### config.mk
export PLATFORM = asap7
export DESIGN_NAME = mbscore_fetch_queue
export DESIGN_NICKNAME = d
export VERILOG_FILES = /design/src/rtl/mbscore_fetch_queue.sv
export SDC_FILE = /design/constraint.sdc
export NUM_CORES = 1
export LEC_CHECK = 0
export ABC_AREA = 1
export BUFFER_PORTS_ARGS = -buffer_cell BUFx2_ASAP7_75t_R
export CORE_MARGIN = 0.75
export CORE_UTILIZATION = 32
export CORNER = BC
export DETAILED_ROUTE_END_ITERATION = 7
export GPL_ROUTABILITY_DRIVEN = 0
export SLEW_MARGIN = 30
export SYNTH_ARGS = -nofsm -noshare
export SYNTH_HDL_FRONTEND = slang
export SYNTH_SLANG_ARGS = --single-unit
### constraint.sdc
# times in ps, capacitances in fF
create_clock -name clk -period 500 [get_ports clk]
set_input_delay 75 -clock clk [delete_from_list [all_inputs] [get_ports clk]]
set_output_delay 75 -clock clk [all_outputs]
set_load 1 [all_outputs]
### src/rtl/mbscore_fetch_queue.sv
`default_nettype none
// ============================================================================
// Module   : mbscore_fetch_queue
// Purpose  : Instruction prefetch unit. It keeps a fetch PC, issues single
//            outstanding requests to instruction memory, and buffers the
//            returned words with their PCs in a circular queue for decode.
//            It also handles redirects from decode, interrupt entry and
//            exception return (eret).
//
// Ports    : clk, rst          - clock; synchronous active-high reset
//            mem_req/mem_addr  - request and address to instruction memory
//            mem_ack/mem_data  - memory acknowledge and returned instruction
//            inst_valid        - queue is non-empty
//            inst_out/pc_out   - head instruction and its PC
//            deq               - decode consumes the head entry
//            redirect_valid    - branch/jump target from decode is valid
//            redirect_addr     - branch/jump target (forced word aligned)
//            int_req           - interrupt request (taken only when int_en)
//            eret              - return from exception to epc
//            hlt               - stops new fetches only
//            epc_out           - saved exception PC
//            int_en            - interrupts enabled
//
// Revision : 1.0 - initial release
// ============================================================================
module mbscore_fetch_queue #(
    parameter int                    ADDR_WIDTH = 32,
    parameter int                    DATA_WIDTH = 32,
    parameter int                    DEPTH      = 4,
    parameter logic [ADDR_WIDTH-1:0] RESET_PC   = '0,
    parameter logic [ADDR_WIDTH-1:0] INT_VECTOR = 32'h0000_0080
) (
    input  logic                  clk,
    input  logic                  rst,

    output logic                  mem_req,
    output logic [ADDR_WIDTH-1:0] mem_addr,
    input  logic                  mem_ack,
    input  logic [DATA_WIDTH-1:0] mem_data,

    output logic                  inst_valid,
    output logic [DATA_WIDTH-1:0] inst_out,
    output logic [ADDR_WIDTH-1:0] pc_out,
    input  logic                  deq,

    input  logic                  redirect_valid,
    input  logic [ADDR_WIDTH-1:0] redirect_addr,

    input  logic                  int_req,
    input  logic                  eret,
    input  logic                  hlt,
    output logic [ADDR_WIDTH-1:0] epc_out,
    output logic                  int_en
);

    // ------------------------------------------------------------------
    // Constants
    // ------------------------------------------------------------------
    localparam int                    c_PTR_W     = $clog2(DEPTH);
    localparam int                    c_CNT_W     = c_PTR_W + 1;
    localparam logic [c_CNT_W-1:0]    c_DEPTH_CNT = c_CNT_W'(DEPTH);
    localparam logic [ADDR_WIDTH-1:0] c_PC_STEP   = ADDR_WIDTH'(4);

    // ------------------------------------------------------------------
    // State
    // ------------------------------------------------------------------
    logic [ADDR_WIDTH-1:0] r_fpc;
    logic [ADDR_WIDTH-1:0] r_epc;
    logic                  r_int_en;

    // r_pending is the single outstanding request; it is also mem_req.
    logic                  r_pending;
    logic [ADDR_WIDTH-1:0] r_mem_addr;
    // r_discard marks the outstanding request as stale after a flush.
    logic                  r_discard;

    logic [ADDR_WIDTH-1:0] r_q_pc   [DEPTH];
    logic [DATA_WIDTH-1:0] r_q_inst [DEPTH];
    logic [c_PTR_W-1:0]    r_wr_ptr;
    logic [c_PTR_W-1:0]    r_rd_ptr;
    logic [c_CNT_W-1:0]    r_count;

    // Last presented head, shown while the queue is empty.
    logic [ADDR_WIDTH-1:0] r_last_pc;
    logic [DATA_WIDTH-1:0] r_last_inst;

    // ------------------------------------------------------------------
    // Combinational decode
    // ------------------------------------------------------------------
    logic                  w_inst_valid;
    logic [ADDR_WIDTH-1:0] w_head_pc;
    logic [DATA_WIDTH-1:0] w_head_inst;
    logic                  w_mem_fire;
    logic                  w_take_int;
    logic                  w_take_redir;
    logic                  w_take_eret;
    logic                  w_flush;
    logic                  w_push;
    logic                  w_pop;
    logic                  w_issue;
    logic [ADDR_WIDTH-1:0] w_redir_pc;
    logic [ADDR_WIDTH-1:0] w_fpc_next;
    logic                  w_unused_redirect_lsbs;

    assign w_inst_valid = (r_count != '0);
    assign w_head_pc    = r_q_pc[r_rd_ptr];
    assign w_head_inst  = r_q_inst[r_rd_ptr];

    // Redirect targets are forced to word alignment; the low bits are
    // intentionally ignored.
    assign w_redir_pc             = {redirect_addr[ADDR_WIDTH-1:2], 2'b00};
    assign w_unused_redirect_lsbs = ^redirect_addr[1:0];

    always_comb begin
        w_mem_fire   = r_pending & mem_ack;

        // Only the highest-priority flush event acts in a cycle. An
        // interrupt seen while disabled is simply dropped, never held.
        w_take_int   = int_req & r_int_en;
        w_take_redir = redirect_valid & ~w_take_int;
        w_take_eret  = eret & ~w_take_int & ~redirect_valid;
        w_flush      = w_take_int | w_take_redir | w_take_eret;

        // Returned data is kept only if the request is still current and
        // no flush coincides with its acknowledge.
        w_push       = w_mem_fire & ~r_discard & ~w_flush;
        w_pop        = deq & w_inst_valid & ~w_flush;

        // New request: nothing outstanding, room in the queue, not halted
        // and no flush this cycle (the new fpc is used one cycle later).
        w_issue      = ~r_pending & (r_count < c_DEPTH_CNT) & ~hlt & ~w_flush;

        w_fpc_next   = r_fpc;
        if (w_take_int) begin
            w_fpc_next = INT_VECTOR;
        end else if (w_take_redir) begin
            w_fpc_next = w_redir_pc;
        end else if (w_take_eret) begin
            w_fpc_next = r_epc;
        end else if (w_push) begin
            w_fpc_next = r_fpc + c_PC_STEP;
        end
    end

    // ------------------------------------------------------------------
    // Control state
    // ------------------------------------------------------------------
    always_ff @(posedge clk) begin
        if (rst) begin
            r_fpc       <= RESET_PC;
            r_epc       <= '0;
            r_int_en    <= 1'b1;
            r_pending   <= 1'b0;
            r_mem_addr  <= RESET_PC;
            r_discard   <= 1'b0;
            r_wr_ptr    <= '0;
            r_rd_ptr    <= '0;
            r_count     <= '0;
            r_last_pc   <= '0;
            r_last_inst <= '0;
        end else begin
            r_fpc <= w_fpc_next;

            if (w_take_int) begin
                // Resume point is the oldest unexecuted instruction, or
                // the next fetch address when nothing is buffered.
                r_epc    <= w_inst_valid ? w_head_pc : r_fpc;
                r_int_en <= 1'b0;
            end else if (w_take_eret) begin
                r_int_en <= 1'b1;
            end

            // Memory handshake: the request holds its address until ack.
            if (w_mem_fire) begin
                r_pending <= 1'b0;
            end else if (w_issue) begin
                r_pending  <= 1'b1;
                r_mem_addr <= r_fpc;
            end

            // A flush with a request in flight (and no ack this cycle)
            // marks that request stale; its ack is swallowed later. A
            // flush coinciding with the ack just drops the data instead.
            if (w_mem_fire) begin
                r_discard <= 1'b0;
            end else if (w_flush && r_pending) begin
                r_discard <= 1'b1;
            end

            if (w_flush) begin
                r_wr_ptr <= '0;
                r_rd_ptr <= '0;
                r_count  <= '0;
            end else begin
                if (w_push) begin
                    r_wr_ptr <= r_wr_ptr + 1'b1;
                end
                if (w_pop) begin
                    r_rd_ptr <= r_rd_ptr + 1'b1;
                end
                case ({w_push, w_pop})
                    2'b10:   r_count <= r_count + 1'b1;
                    2'b01:   r_count <= r_count - 1'b1;
                    default: r_count <= r_count;
                endcase
            end

            if (w_inst_valid) begin
                r_last_pc   <= w_head_pc;
                r_last_inst <= w_head_inst;
            end
        end
    end

    // ------------------------------------------------------------------
    // Queue storage (no reset needed: entries are read only when valid)
    // ------------------------------------------------------------------
    always_ff @(posedge clk) begin
        if (!rst && w_push) begin
            r_q_pc[r_wr_ptr]   <= r_mem_addr;
            r_q_inst[r_wr_ptr] <= mem_data;
        end
    end

    // ------------------------------------------------------------------
    // Outputs
    // ------------------------------------------------------------------
    assign mem_req    = r_pending;
    assign mem_addr   = r_mem_addr;
    assign inst_valid = w_inst_valid;
    assign inst_out   = w_inst_valid ? w_head_inst : r_last_inst;
    assign pc_out     = w_inst_valid ? w_head_pc   : r_last_pc;
    assign epc_out    = r_epc;
    assign int_en     = r_int_en;

endmodule
`default_nettype wire

==> implementation parameters, run 1 <==
Parameter                              Value

Status
  Run status    finished, final reports clean

Timing
  Max-slew headroom    0.264
  Post-layout minimum cycle time    420 ps
  Number of hold-slack violations in the final timing report    0
  Final setup margin    79.7 ps
  Setup violations, final    0
  RSZ-0062 raised after global routing    no
  Aggregate negative setup slack    0 ps
  Final Max Slew Viols    0
  Highest attainable clock frequency    2.38 GHz
  Crit share post-route    0.841
  Layout Skew    9.60 ps
  Final hold slack    13.9 ps
  Worst Tran Pin Value    235 ps

Setup path
  Top delay family on crit path    simple AND/OR/NAND/NOR gates
  WP data required    425 ps
  Ordered list of cells on the worst path    AND2x2 -> NAND2x2 -> BUFx6f -> OAI21x1 -> BUFx2
  Critical Path Fanout Max    37
  Element type at the critical path start    flop
  Crit path buffers/inverters    2
  Standard cell with the maximum stage delay on the critical path    NAND2x2_ASAP7_75t_R
  Setup CP Type    reg -> out
  CP arrival    345 ps
  Nature of the critical path endpoint    output port
  Largest stage delay on the critical path    76 ps

Min path
  Path category of the worst min-delay check    in -> reg

Pwr
  Sequential share of power    0.524
  Leakage power    207 nW
  Maximum vdd drop    0.00341 V
  Switching power share of the total    0.253
  Net switching power    0.682 mW
  Power share of the combinational group    0.116
  Clock Power Share    0.359
  Power density relative to cell area    8610 mW/mm2
  Cell Int Power    2.01 mW

Logic synthesis
  Post-synthesis cell count    2197
  Sequential cell area fraction in the yosys report    0.430
  Number of different library cells in the post-synthesis netlist    33
  Async set or reset register ratio after synthesis    0
  Synthesized area divided by synthesized cell count    0.132 um2
  Most used flip-flop cell after synthesis    DFFHQNx1_ASAP7_75t_R
  Post-Synthesis Cell Area    290 um2
  Count of state elements after synthesis    428
  Synthesis Warnings    1
  Net Count, Synth    2269

Detailed routing
  Post-detailed-route via-to-cell ratio    7.75
  Via count    20000
  Wire per inst    2.83 um
  Number of iterations in the first detailed-routing pass    3
  Total detailed-routing wirelength    7320 um
  Starting DRT DRC Count    352
  Residual antenna-violating net count after detailed routing    0
  Post-detailed-route DRC marker count    0

Die
  Initial Utilization    0.322
  Die H    31.6 um
  Total die area    1000 um2
  Area of the core region    901 um2
  Number of placement rows    111
  Width of the chip    31.6 um
  I/O pin count    203

Global routing
  Global-route wire length before repair    10800 um
  Tot GR Track Use    0.0856
  Pin count of the biggest net entering global routing    129
  Vias in the first global route    18300
  Overflow left after global routing    0

Cells and area
  Non-filler instance count after layout    2585
  Finished Core Util    0.347
  Diodes inserted    0
  Share of cells above drive strength 1    0.311
  Nets@finish    2362
  Leading cell types in the layout, fill and taps excluded    426 x DFFHQNx1_ASAP7_75t_R, 398 x AO21x1_ASAP7_75t_R, 232 x NAND2x1_ASAP7_75t_R
  Area Growth Syn to Fin    7.82%
  Most common cell after layout, fill and taps aside    DFFHQNx1_ASAP7_75t_R

Clock tree
  Post_cts resized    0
  CTS tree    done
  Post-CTS Repair Setup Buffers    0
  Clk Latency, worst-skew pair    76 ps
  Level count of the clock H-tree    1
  Post-CTS clock slew at the launch and capture registers of the worst setup and hold paths    15 ps
  Number of clock buffers inserted by TritonCTS    25
  Clock tree root driver cell    BUFx8_ASAP7_75t_R
  Hold_buf cts    0
  Maximum buffer depth of the clock tree    3
  Number of clock sinks    428

Placement
  Detail Placement HPWL    4800 um
  Setup slack after placement    151 ps
  Number of cells after detailed placement    2541
  Number of port buffers    200

Flow run
  Max-cap violations    0
-- power by group through the flow --
stage	Combinational (mW)	Sequential (mW)	Clock, mW
after CTS	0.314	1.42	0.979
after global routing	0.328	1.41	1.02
after global placement	0.311	1.46	0
final	0.314	1.41	0.969
after floorplan	0.259	1.45	0
after detailed placement	0.313	1.46	0
-- final timing paths --
kind	start	to	slack, ps	depth (start not counted)
worst min register to register	mem_addr[9]	r_q_pc[3][9]	32	1
worst max-delay path	r_count[0]	pc_out[18]	80	5
worst min-delay path	redirect_addr[15]	r_fpc[15]	14	3
worst max register to register	int_en	r_fpc[31]	195	8
-- synthesized netlist by cell type, types with 3 or more instances --
| library cell | count | share of area |
|---|---|---|
| OAI21x1_ASAP7_75t_R | 120 | 0.048 |
| INVx1_ASAP7_75t_R | 123 | 0.019 |
| OA21x2_ASAP7_75t_R | 231 | 0.081 |
| AND3x1_ASAP7_75t_R | 40 | 0.012 |
| OAI22x1_ASAP7_75t_R | 3 | 0.0015 |
| NAND2x1_ASAP7_75t_R | 236 | 0.071 |
| AOI221x1_ASAP7_75t_R | 32 | 0.022 |
| NAND3x1_ASAP7_75t_R | 3 | 0.0017 |
| NAND2x2_ASAP7_75t_R | 12 | 0.0060 |
| AO21x1_ASAP7_75t_R | 398 | 0.12 |
| NOR2x2_ASAP7_75t_R | 4 | 0.0020 |
| NOR3x1_ASAP7_75t_R | 3 | 0.0017 |
| BUFx3_ASAP7_75t_R | 30 | 0.0090 |
| NOR2x1_ASAP7_75t_R | 126 | 0.038 |
| DFFHQNx1_ASAP7_75t_R | 428 | 0.43 |
| BUFx2_ASAP7_75t_R | 127 | 0.032 |
| AND2x2_ASAP7_75t_R | 115 | 0.035 |
| XOR2x2_ASAP7_75t_R | 19 | 0.010 |
| BUFx4f_ASAP7_75t_R | 9 | 0.0036 |
| OA211x2_ASAP7_75t_R | 33 | 0.013 |
| BUFx6f_ASAP7_75t_R | 8 | 0.0040 |
| AOI21x1_ASAP7_75t_R | 83 | 0.033 |
-- state kept, by name, summed over array words and instances (netlist names), named ones only --
register and flops:
r_last_inst 32, r_count 3, epc_out 32, r_discard 1, mem_req 1, r_q_pc 128
r_wr_ptr 2, mem_addr 32, r_fpc 32, r_q_inst 128, int_en 1, r_last_pc 32
r_rd_ptr 2
-- final cells by class --
type,count,area [um2]
multi-input cells,1469,146
fillers,4150,588
flip-flops and latches,428,125
clock buffers,35,8.53
well taps,278,8.11
clock inverters,9,0.889
inverters,126,5.63
repair buffers,240,19.0
-- worst min-delay path, delay by kind of cell --
family,cells,cell delay [ps]
buffers and inverters,1,11
AO/OA/AOI/OAI,2,15
-- kinds of logic after synthesis --
logic type,Yosys count,synth area share
buffers and inverters,300,0.0677
and+or+nand+nor,545,0.170
xor gates and xnor gates,19,0.0105
DFF,428,0.430
AOI/OAI and AO/OA,905,0.322
-- per-stage QoR --
step | power [mW] | instance area, um2
floorplan | 1.71 | 290
global placement | 1.77 | 303
detailed placement | 1.77 | 304
CTS | 2.71 | 313
global route | 2.76 | 313
finish | 2.70 | 313
-- per-layer routing --
metal	vias to the layer above	part of all wire	wire (um)	global-route usage
M7	-	0	0	0
M6	0	0	0	0
M5	2	0.026	192	0.0149
M4	160	0.092	672	0.0202
M3	1117	0.48	3510	0.175
M2	11200	0.40	2940	0.205
M1	7555	-	-	-
Power figures use the tool's default switching activity.
==> run 2, diff against run 1 <==
Settings changed: ABC_AREA 1 to 0.
Clock period 500 ps to 400 ps, I/O delays scaled along.
==> run 2 against run 1 <==
Net effect: register-to-register slack got worse by 110 ps; synthesized cell count rose by 0.27%; clock skew decreased by 2.1 ps; critical endpoint is now inst_out[11].
==> implementation parameters, run 2 <==
Parameter                              Value

Status
  Run status    finished, final reports clean

Global routing
  Global-route wire length before repair    10000 um (-6.9%)
  Tot GR Track Use    0.0775 (-0.00807)
  Pin count of the biggest net entering global routing    101 (-22%)
  Vias in the first global route    17800 (-2.2%)
  Overflow left after global routing    0 (unchanged)

Min path
  Path category of the worst min-delay check    in -> reg
  Beginning of the worst hold path    redirect_addr[28]

Logic synthesis
  Async set or reset register ratio after synthesis    0 (unchanged)
  Net Count, Synth    2275 (+0.26%)
  Most used flip-flop cell after synthesis    DFFHQNx1_ASAP7_75t_R
  Top post-synthesis cells by area    DFFHQNx1_ASAP7_75t_R 43%, NAND2x1_ASAP7_75t_R 9.6%, OA211x2_ASAP7_75t_R 8.6%, OA21x2_ASAP7_75t_R 6.2%, AO21x1_ASAP7_75t_R 5.0%
  Number of different library cells in the post-synthesis netlist    38 (+15%)
  Post-synthesis cell count    2203 (+0.27%)
  Post-Synthesis Cell Area    288 um2 (-0.91%)
  Synthesis Warnings    1 (unchanged)
  Count of state elements after synthesis    428 (unchanged)
  Most used standard cells in the synthesized netlist    428 x DFFHQNx1_ASAP7_75t_R, 315 x NAND2x1_ASAP7_75t_R, 221 x INVx1_ASAP7_75t_R
  Synth top area share    0.434 (+0.00394)
  Synthesized area divided by synthesized cell count    0.131 um2 (-1.2%)
  Largest area contributor in the synthesized netlist    DFFHQNx1_ASAP7_75t_R
  Most instantiated library cell after synthesis    DFFHQNx1_ASAP7_75t_R
  Sequential cell area fraction in the yosys report    0.434 (+0.00394)

Pwr
  Power density relative to cell area    11100 mW/mm2 (+29%)
  Leakage power    216 nW (+4.4%)
  Overall power    3.52 mW (+31%)
  Maximum vdd drop    0.00410 V (+20%)

Die
  Die H    31.5 um (-0.43%)
  I/O pin count    203 (unchanged)
  Initial Utilization    0.323 (+0.00113)
  Total die area    991 um2 (-0.86%)
  Number of placement rows    110 (-0.90%)
  Area of the core region    890 um2 (-1.3%)
  Width of the chip    31.5 um (-0.43%)

Cells and area
  Largest registers    r_q_inst: 128 flops, r_q_pc: 128 flops
  Area Growth Syn to Fin    10.2%
  Share of cells above drive strength 1    0.386 (+0.0756)
  Nets@finish    2403 (+1.7%)
  Non-filler instance count after layout    2626 (+1.6%)
  Combined area of the multi-input logic cells    139 um2 (-4.8%)
  Most common cell after layout, fill and taps aside    DFFHQNx1_ASAP7_75t_R
  Sequential Area    125 um2 (about the same)
  Diodes inserted    0 (unchanged)
  Filler cell count in the final layout    4029 (-2.9%)
  Leading cell types in the layout, fill and taps excluded    426 x DFFHQNx1_ASAP7_75t_R, 314 x NAND2x1_ASAP7_75t_R, 240 x BUFx2_ASAP7_75t_R

Setup path
  Element type at the critical path start    flop
  Startpoint of the most critical register-to-register path    r_fpc[2]
  Critical Path Fanout Max    55 (+49%)
  Nature of the critical path endpoint    output port
  WP data required    340 ps (-85 ps)
  CP arrival    310 ps (-36 ps)
  Setup CP Type    reg -> out

Timing
  Number of hold-slack violations in the final timing report    0 (unchanged)
  Max-slew headroom    0.470 (+0.206)
  Layout Skew    7.47 ps (-2.13 ps)
  Crit share post-route    0.924
  Post-layout minimum cycle time    370 ps
  Worst Tran Pin Value    170 ps (-65.9 ps)
  Aggregate negative setup slack    0 ps (unchanged)
  Final setup margin    30.5 ps (-49.2 ps)
  RSZ-0062 raised after global routing    no
  Highest attainable clock frequency    2.71 GHz
  Final Max Slew Viols    0 (unchanged)
  Final hold slack    7.98 ps (-5.93 ps)
  Setup violations, final    0 (unchanged)

Detailed routing
  Total detailed-routing wirelength    6570 um (-10%)
  Residual antenna-violating net count after detailed routing    0 (unchanged)
  Post-detailed-route DRC marker count    0 (unchanged)
  Via count    19700 (-1.4%)
  Wire per inst    2.50 um (-12%)
  Number of iterations in the first detailed-routing pass    4 (+1)
  Starting DRT DRC Count    463 (+32%)
  Post-detailed-route via-to-cell ratio    7.52 (-3.0%)

Flow run
  Max-cap violations    0 (unchanged)

Clock tree
  Clock tree root driver cell    BUFx8_ASAP7_75t_R
  Number of clock sinks    428 (unchanged)
  Number of clock buffers inserted by TritonCTS    25 (unchanged)
  CTS tree    done
  Level count of the clock H-tree    1 (unchanged)
  Clk Latency, worst-skew pair    75 ps (about the same)
  Maximum buffer depth of the clock tree    3 (unchanged)
  Post_cts resized    0 (unchanged)
  Post-CTS clock slew at the launch and capture registers of the worst setup and hold paths    14 ps (about the same)

Placement
  Number of port buffers    200 (unchanged)
  Setup slack after placement    84.2 ps (-66.7 ps)
  Number of cells after detailed placement    2541 (unchanged)
  Detail Placement HPWL    4370 um (-8.9%)
## run 2: cell types whose count changed after synthesis, sizes merged, moves of 28 or more
| cell | change |
|---|---|
| AOI221 | -28 |
| OAI21 | -40 |
| NOR2 | -62 |
| AO21 | -232 |
| OA211 | +179 |
| AND3 | -31 |
| INV | +95 |
| OA21 | -56 |
| OR3 | +31 |
| NAND2 | +67 |
| AOI211 | +33 |
| AOI21 | -30 |
## run 2: where the power goes
part | leakage (nW) | total, mW | switching, mW | internal (mW)
registers | 62.1 | 1.76 | 0.0599 | 1.70
logic | 142 | 0.344 | 0.155 | 0.189
clock network | 11.7 | 1.42 | 0.636 | 0.783
total | 216 | 3.52 | 0.850 | 2.67
## run 2: final cells by class
type | count | area share
clock buffers | 37 | 0.0334
clock inverters | 9 | 0.00557
inverters | 221 | 0.0307
multi-input cells | 1368 | 0.439
flip-flops and latches | 428 | 0.394
well taps | 276 | 0.0254
repair buffers | 287 | 0.0721
## run 2: path summary, 6_finish.rpt
check,slack [ps],to,depth (start not counted)
max reg2reg,84,r_fpc[30],6
max,30,inst_out[11],7
min reg2reg,41,epc_out[5],1
min,8,r_fpc[28],3
## run 2: critical path, cell delays in order, from the launching register on
cell and delay, ps:
DFFHQNx2_ASAP7_75t_R 66, BUFx6f_ASAP7_75t_R 29, NAND2x1_ASAP7_75t_R 20, OA211x2_ASAP7_75t_R 21, INVx1_ASAP7_75t_R 5, OA211x2_ASAP7_75t_R 27, AOI21x1_ASAP7_75t_R 12, BUFx2_ASAP7_75t_R 18
## run 2: per-layer routing
| layer | wire length (um) | share of wire | GRT usage | vias up |
|---|---|---|---|---|
| M1 | - | - | - | 7642 |
| M2 | 2880 | 0.44 | 0.198 | 10900 |
| M3 | 3030 | 0.46 | 0.152 | 1037 |
| M4 | 530 | 0.081 | 0.0173 | 124 |
| M5 | 129 | 0.020 | 0.00927 | 0 |
| M6 | 0 | 0 | 0 | 0 |
| M7 | 0 | 0 | 0 | - |
## run 2: kinds of logic after synthesis
| family | Yosys count | share of synthesized area |
|---|---|---|
| AOI/OAI and AO/OA | 746 | 0.286 |
| xor gates and xnor gates | 13 | 0.00725 |
| buffers and inverters | 407 | 0.0836 |
| DFF | 428 | 0.434 |
| and+or+nand+nor | 609 | 0.189 |
## run 2: through the flow
step	instance area, um2	util
after global routing	317	0.356
final	317	0.356
after detailed placement	302	0.339
after CTS	317	0.356
after floorplan	288	-
after global placement	302	0.339
## run 2: timing repair
action,in CTS,in global routing
setup buffers,0,0
setup endpoints to repair,0,0
hold buffers,39,0
endpoints found under the hold margin,102,0
==> run 3, diff against run 2 <==
Settings changed: BUFFER_PORTS_ARGS -buffer_cell BUFx2_ASAP7_75t_R to default, CAP_MARGIN from default to 20, DONT_BUFFER_PORTS from default to 1, PLACE_DENSITY from default to 0.52.
==> run 3 against run 2 <==
Net effect: via count is 3.7% lower; flip-flop and latch count stayed put; register-to-register slack hardly changed; combinational power is 5% lower; worst setup slack worse by 0.74 ps; critical path depth is 1 lower; sequential share of layout area is 1.5 points higher; non-clock buffer count is 130 lower; wire length is 0.49% higher; clock power is 8% lower; cell count is 5.0% lower; critical path type unchanged.
==> implementation parameters, run 3 (synthesized netlist as in run 2, its figures left out) <==
Parameter                              Value

Pwr
  Leakage power    207 nW (-4.3%)
  Clock Power Share    0.384 (-0.019)
  Sequential share of power    0.519 (+0.020)
  Switching power share of the total    0.243 (+0.00100)
  Power density relative to cell area    11100 mW/mm2 (about the same)
  Maximum vdd drop    0.00409 V (-0.29%)
  Power share of the combinational group    0.097 (about the same)
  Overall power    3.39 mW (-3.7%)
  Net switching power    0.822 mW (-3.3%)
  Cell Int Power    2.57 mW (-3.9%)

Detailed routing
  Total detailed-routing wirelength    6600 um (+0.49%)
  Via count    19000 (-3.7%)
  Post-detailed-route via-to-cell ratio    7.62 (+1.4%)
  Number of iterations in the first detailed-routing pass    4 (unchanged)
  Wire per inst    2.64 um (+5.8%)
  Residual antenna-violating net count after detailed routing    0 (unchanged)
  Starting DRT DRC Count    392 (-15%)
  Post-detailed-route DRC marker count    0 (unchanged)

Cells and area
  Most common cell after layout, fill and taps aside    DFFHQNx1_ASAP7_75t_R
  Diodes inserted    0 (unchanged)
  Nets@finish    2273 (-5.4%)
  Final design instance area without fill    305 um2 (-3.7%)
  Non-filler instance count after layout    2495 (-5.0%)
  Share of cells above drive strength 1    0.350 (-0.0362)
  Area Growth Syn to Fin    6.13%
  Leading cell types in the layout, fill and taps excluded    426 x DFFHQNx1_ASAP7_75t_R, 314 x NAND2x1_ASAP7_75t_R, 218 x INVx1_ASAP7_75t_R
  Largest registers    r_q_inst: 128 flops, r_q_pc: 128 flops

Timing
  RSZ-0062 raised after global routing    no
  Crit share post-route    0.926 (+0.00186)
  Layout Skew    8.01 ps (+0.531 ps)
  Worst Tran Pin Value    171 ps (+1.70 ps)
  Setup violations, final    0 (unchanged)
  Final setup margin    29.7 ps (-0.745 ps)
  Aggregate negative setup slack    0 ps (unchanged)
  Highest attainable clock frequency    2.70 GHz (-0.20%)
  Final Max Slew Viols    0 (unchanged)
  Max-slew headroom    0.465 (-0.00531)
  Post-layout minimum cycle time    370 ps (+0.745 ps)
  Number of hold-slack violations in the final timing report    0 (unchanged)

Global routing
  Tot GR Track Use    0.0774 (about the same)
  Vias in the first global route    17300 (-3.1%)
  Global-route wire length before repair    9890 um (-1.2%)
  Pin count of the biggest net entering global routing    101 (unchanged)
  Overflow left after global routing    0 (unchanged)

Clock tree
  Level count of the clock H-tree    1 (unchanged)
  CTS tree    done
  Post-CTS Repair Setup Buffers    0 (unchanged)
  Post-CTS clock slew at the launch and capture registers of the worst setup and hold paths    16 ps (about the same)
  Clock tree root driver cell    BUFx8_ASAP7_75t_R
  Number of clock sinks    428 (unchanged)
  Clk Latency, worst-skew pair    77 ps (+2 ps)
  Number of clock buffers inserted by TritonCTS    25 (unchanged)
  Maximum buffer depth of the clock tree    3 (unchanged)

Die
  Area of the core region    890 um2 (unchanged)
  Number of placement rows    110 (unchanged)
  Die H    31.5 um (unchanged)
  Initial Utilization    0.323 (unchanged)
  Total die area    991 um2 (unchanged)
  Width of the chip    31.5 um (unchanged)
  I/O pin count    203 (unchanged)

Setup path
  CP arrival    310 ps (about the same)
  Number of gates on the worst path with buffers counted    6 (-1)
  Ordered list of cells on the worst path    BUFx6f -> NAND2x1 -> OA211x2 -> INVx1 -> OA211x2 -> AOI21x1
  Crit path buffers/inverters    2 (-1)
  Number of cell instances on the worst register-to-register path    6 (unchanged)
  Largest stage delay on the critical path    69 ps (+4 ps)
  Standard cell with the maximum stage delay on the critical path    DFFHQNx2_ASAP7_75t_R
  Cell occurring most often along the worst timing path    OA211x2_ASAP7_75t_R
  Setup CP Type    reg -> out
  WP data required    340 ps (about the same)
  Top delay family on crit path    flip-flops
  Critical Path Fanout Max    57 (+3.6%)
  Element type at the critical path start    flop
  Nature of the critical path endpoint    output port

Status
  Run status    finished, final reports clean

Flow run
  Max-cap violations    0 (unchanged)

Placement
  Setup slack after placement    87.7 ps (+3.57 ps)
  Placed cell area    286 um2 (-5.2%)
  Number of cells after detailed placement    2332 (-8.2%)
  Detail Placement HPWL    4340 um (-0.67%)
  Number of port buffers    0 (-100%)

Min path
  Hold Path Stages    2 (-1)
  Path category of the worst min-delay check    in -> reg
run 3: cell types whose count changed in the layout (fill, tap and decap cells not counted), sizes merged:
cell / previous run / this run
BUF: 324 / 192
INV: 227 / 230
CKINVDC: 3 / 1
run 3: metrics by stage:
step	utilization	hold WS, ps
finish	0.343	3.23
global route	0.343	0.179
CTS	0.343	0.0428
detailed placement	0.321	40.3
global placement	0.321	40.3
floorplan	-	39.0
run 3: metal layers:
metal	global-route usage	up-vias	wire length, um
M4	0.0252	125	618
M1	-	7381	-
M7	0	-	0
M2	0.188	10600	2790
M3	0.152	926	3040
M6	0	0	0
M5	0.0115	0	140
run 3: path summary, 6_finish.rpt:
| check | to | slack, ps | startpoint |
|---|---|---|---|
| worst min register to register | epc_out[8] | 41 | epc_out[8] |
| worst max register to register | r_fpc[29] | 84 | r_fpc[3] |
| worst min-delay path | r_fpc[17] | 3 | redirect_valid |
| worst max-delay path | inst_out[2] | 30 | flop |
run 3: cell type report:
| type | instances | area [um2] |
|---|---|---|
| Tap cell | 276 | 8.05 |
| Clock buffer | 35 | 9.58 |
| Inverter | 221 | 9.72 |
| Clock inverter | 10 | 1.05 |
| Timing Repair Buffer | 157 | 12.9 |
| Sequential cell | 428 | 125 |
| Fill cell | 3988 | 585 |
| Multi-Input combinational cell | 1368 | 139 |
run 3: repair_timing:
item | 4_1_cts | 5_1_grt
hold buffers | 115 | 3
gates resized for setup | 0 | 0
hold endpoints to repair | 183 | 2
run 3: power groups by stage:
stage / sequential, mW / combinational (mW) / clock, mW
2_1_floorplan: 1.80 / 0.285 / 0
3_3_place_gp: 1.81 / 0.287 / 0
3_5_place_dp: 1.81 / 0.289 / 0
4_1_cts: 1.76 / 0.328 / 1.32
5_1_grt: 1.76 / 0.344 / 1.37
6_report: 1.76 / 0.328 / 1.30
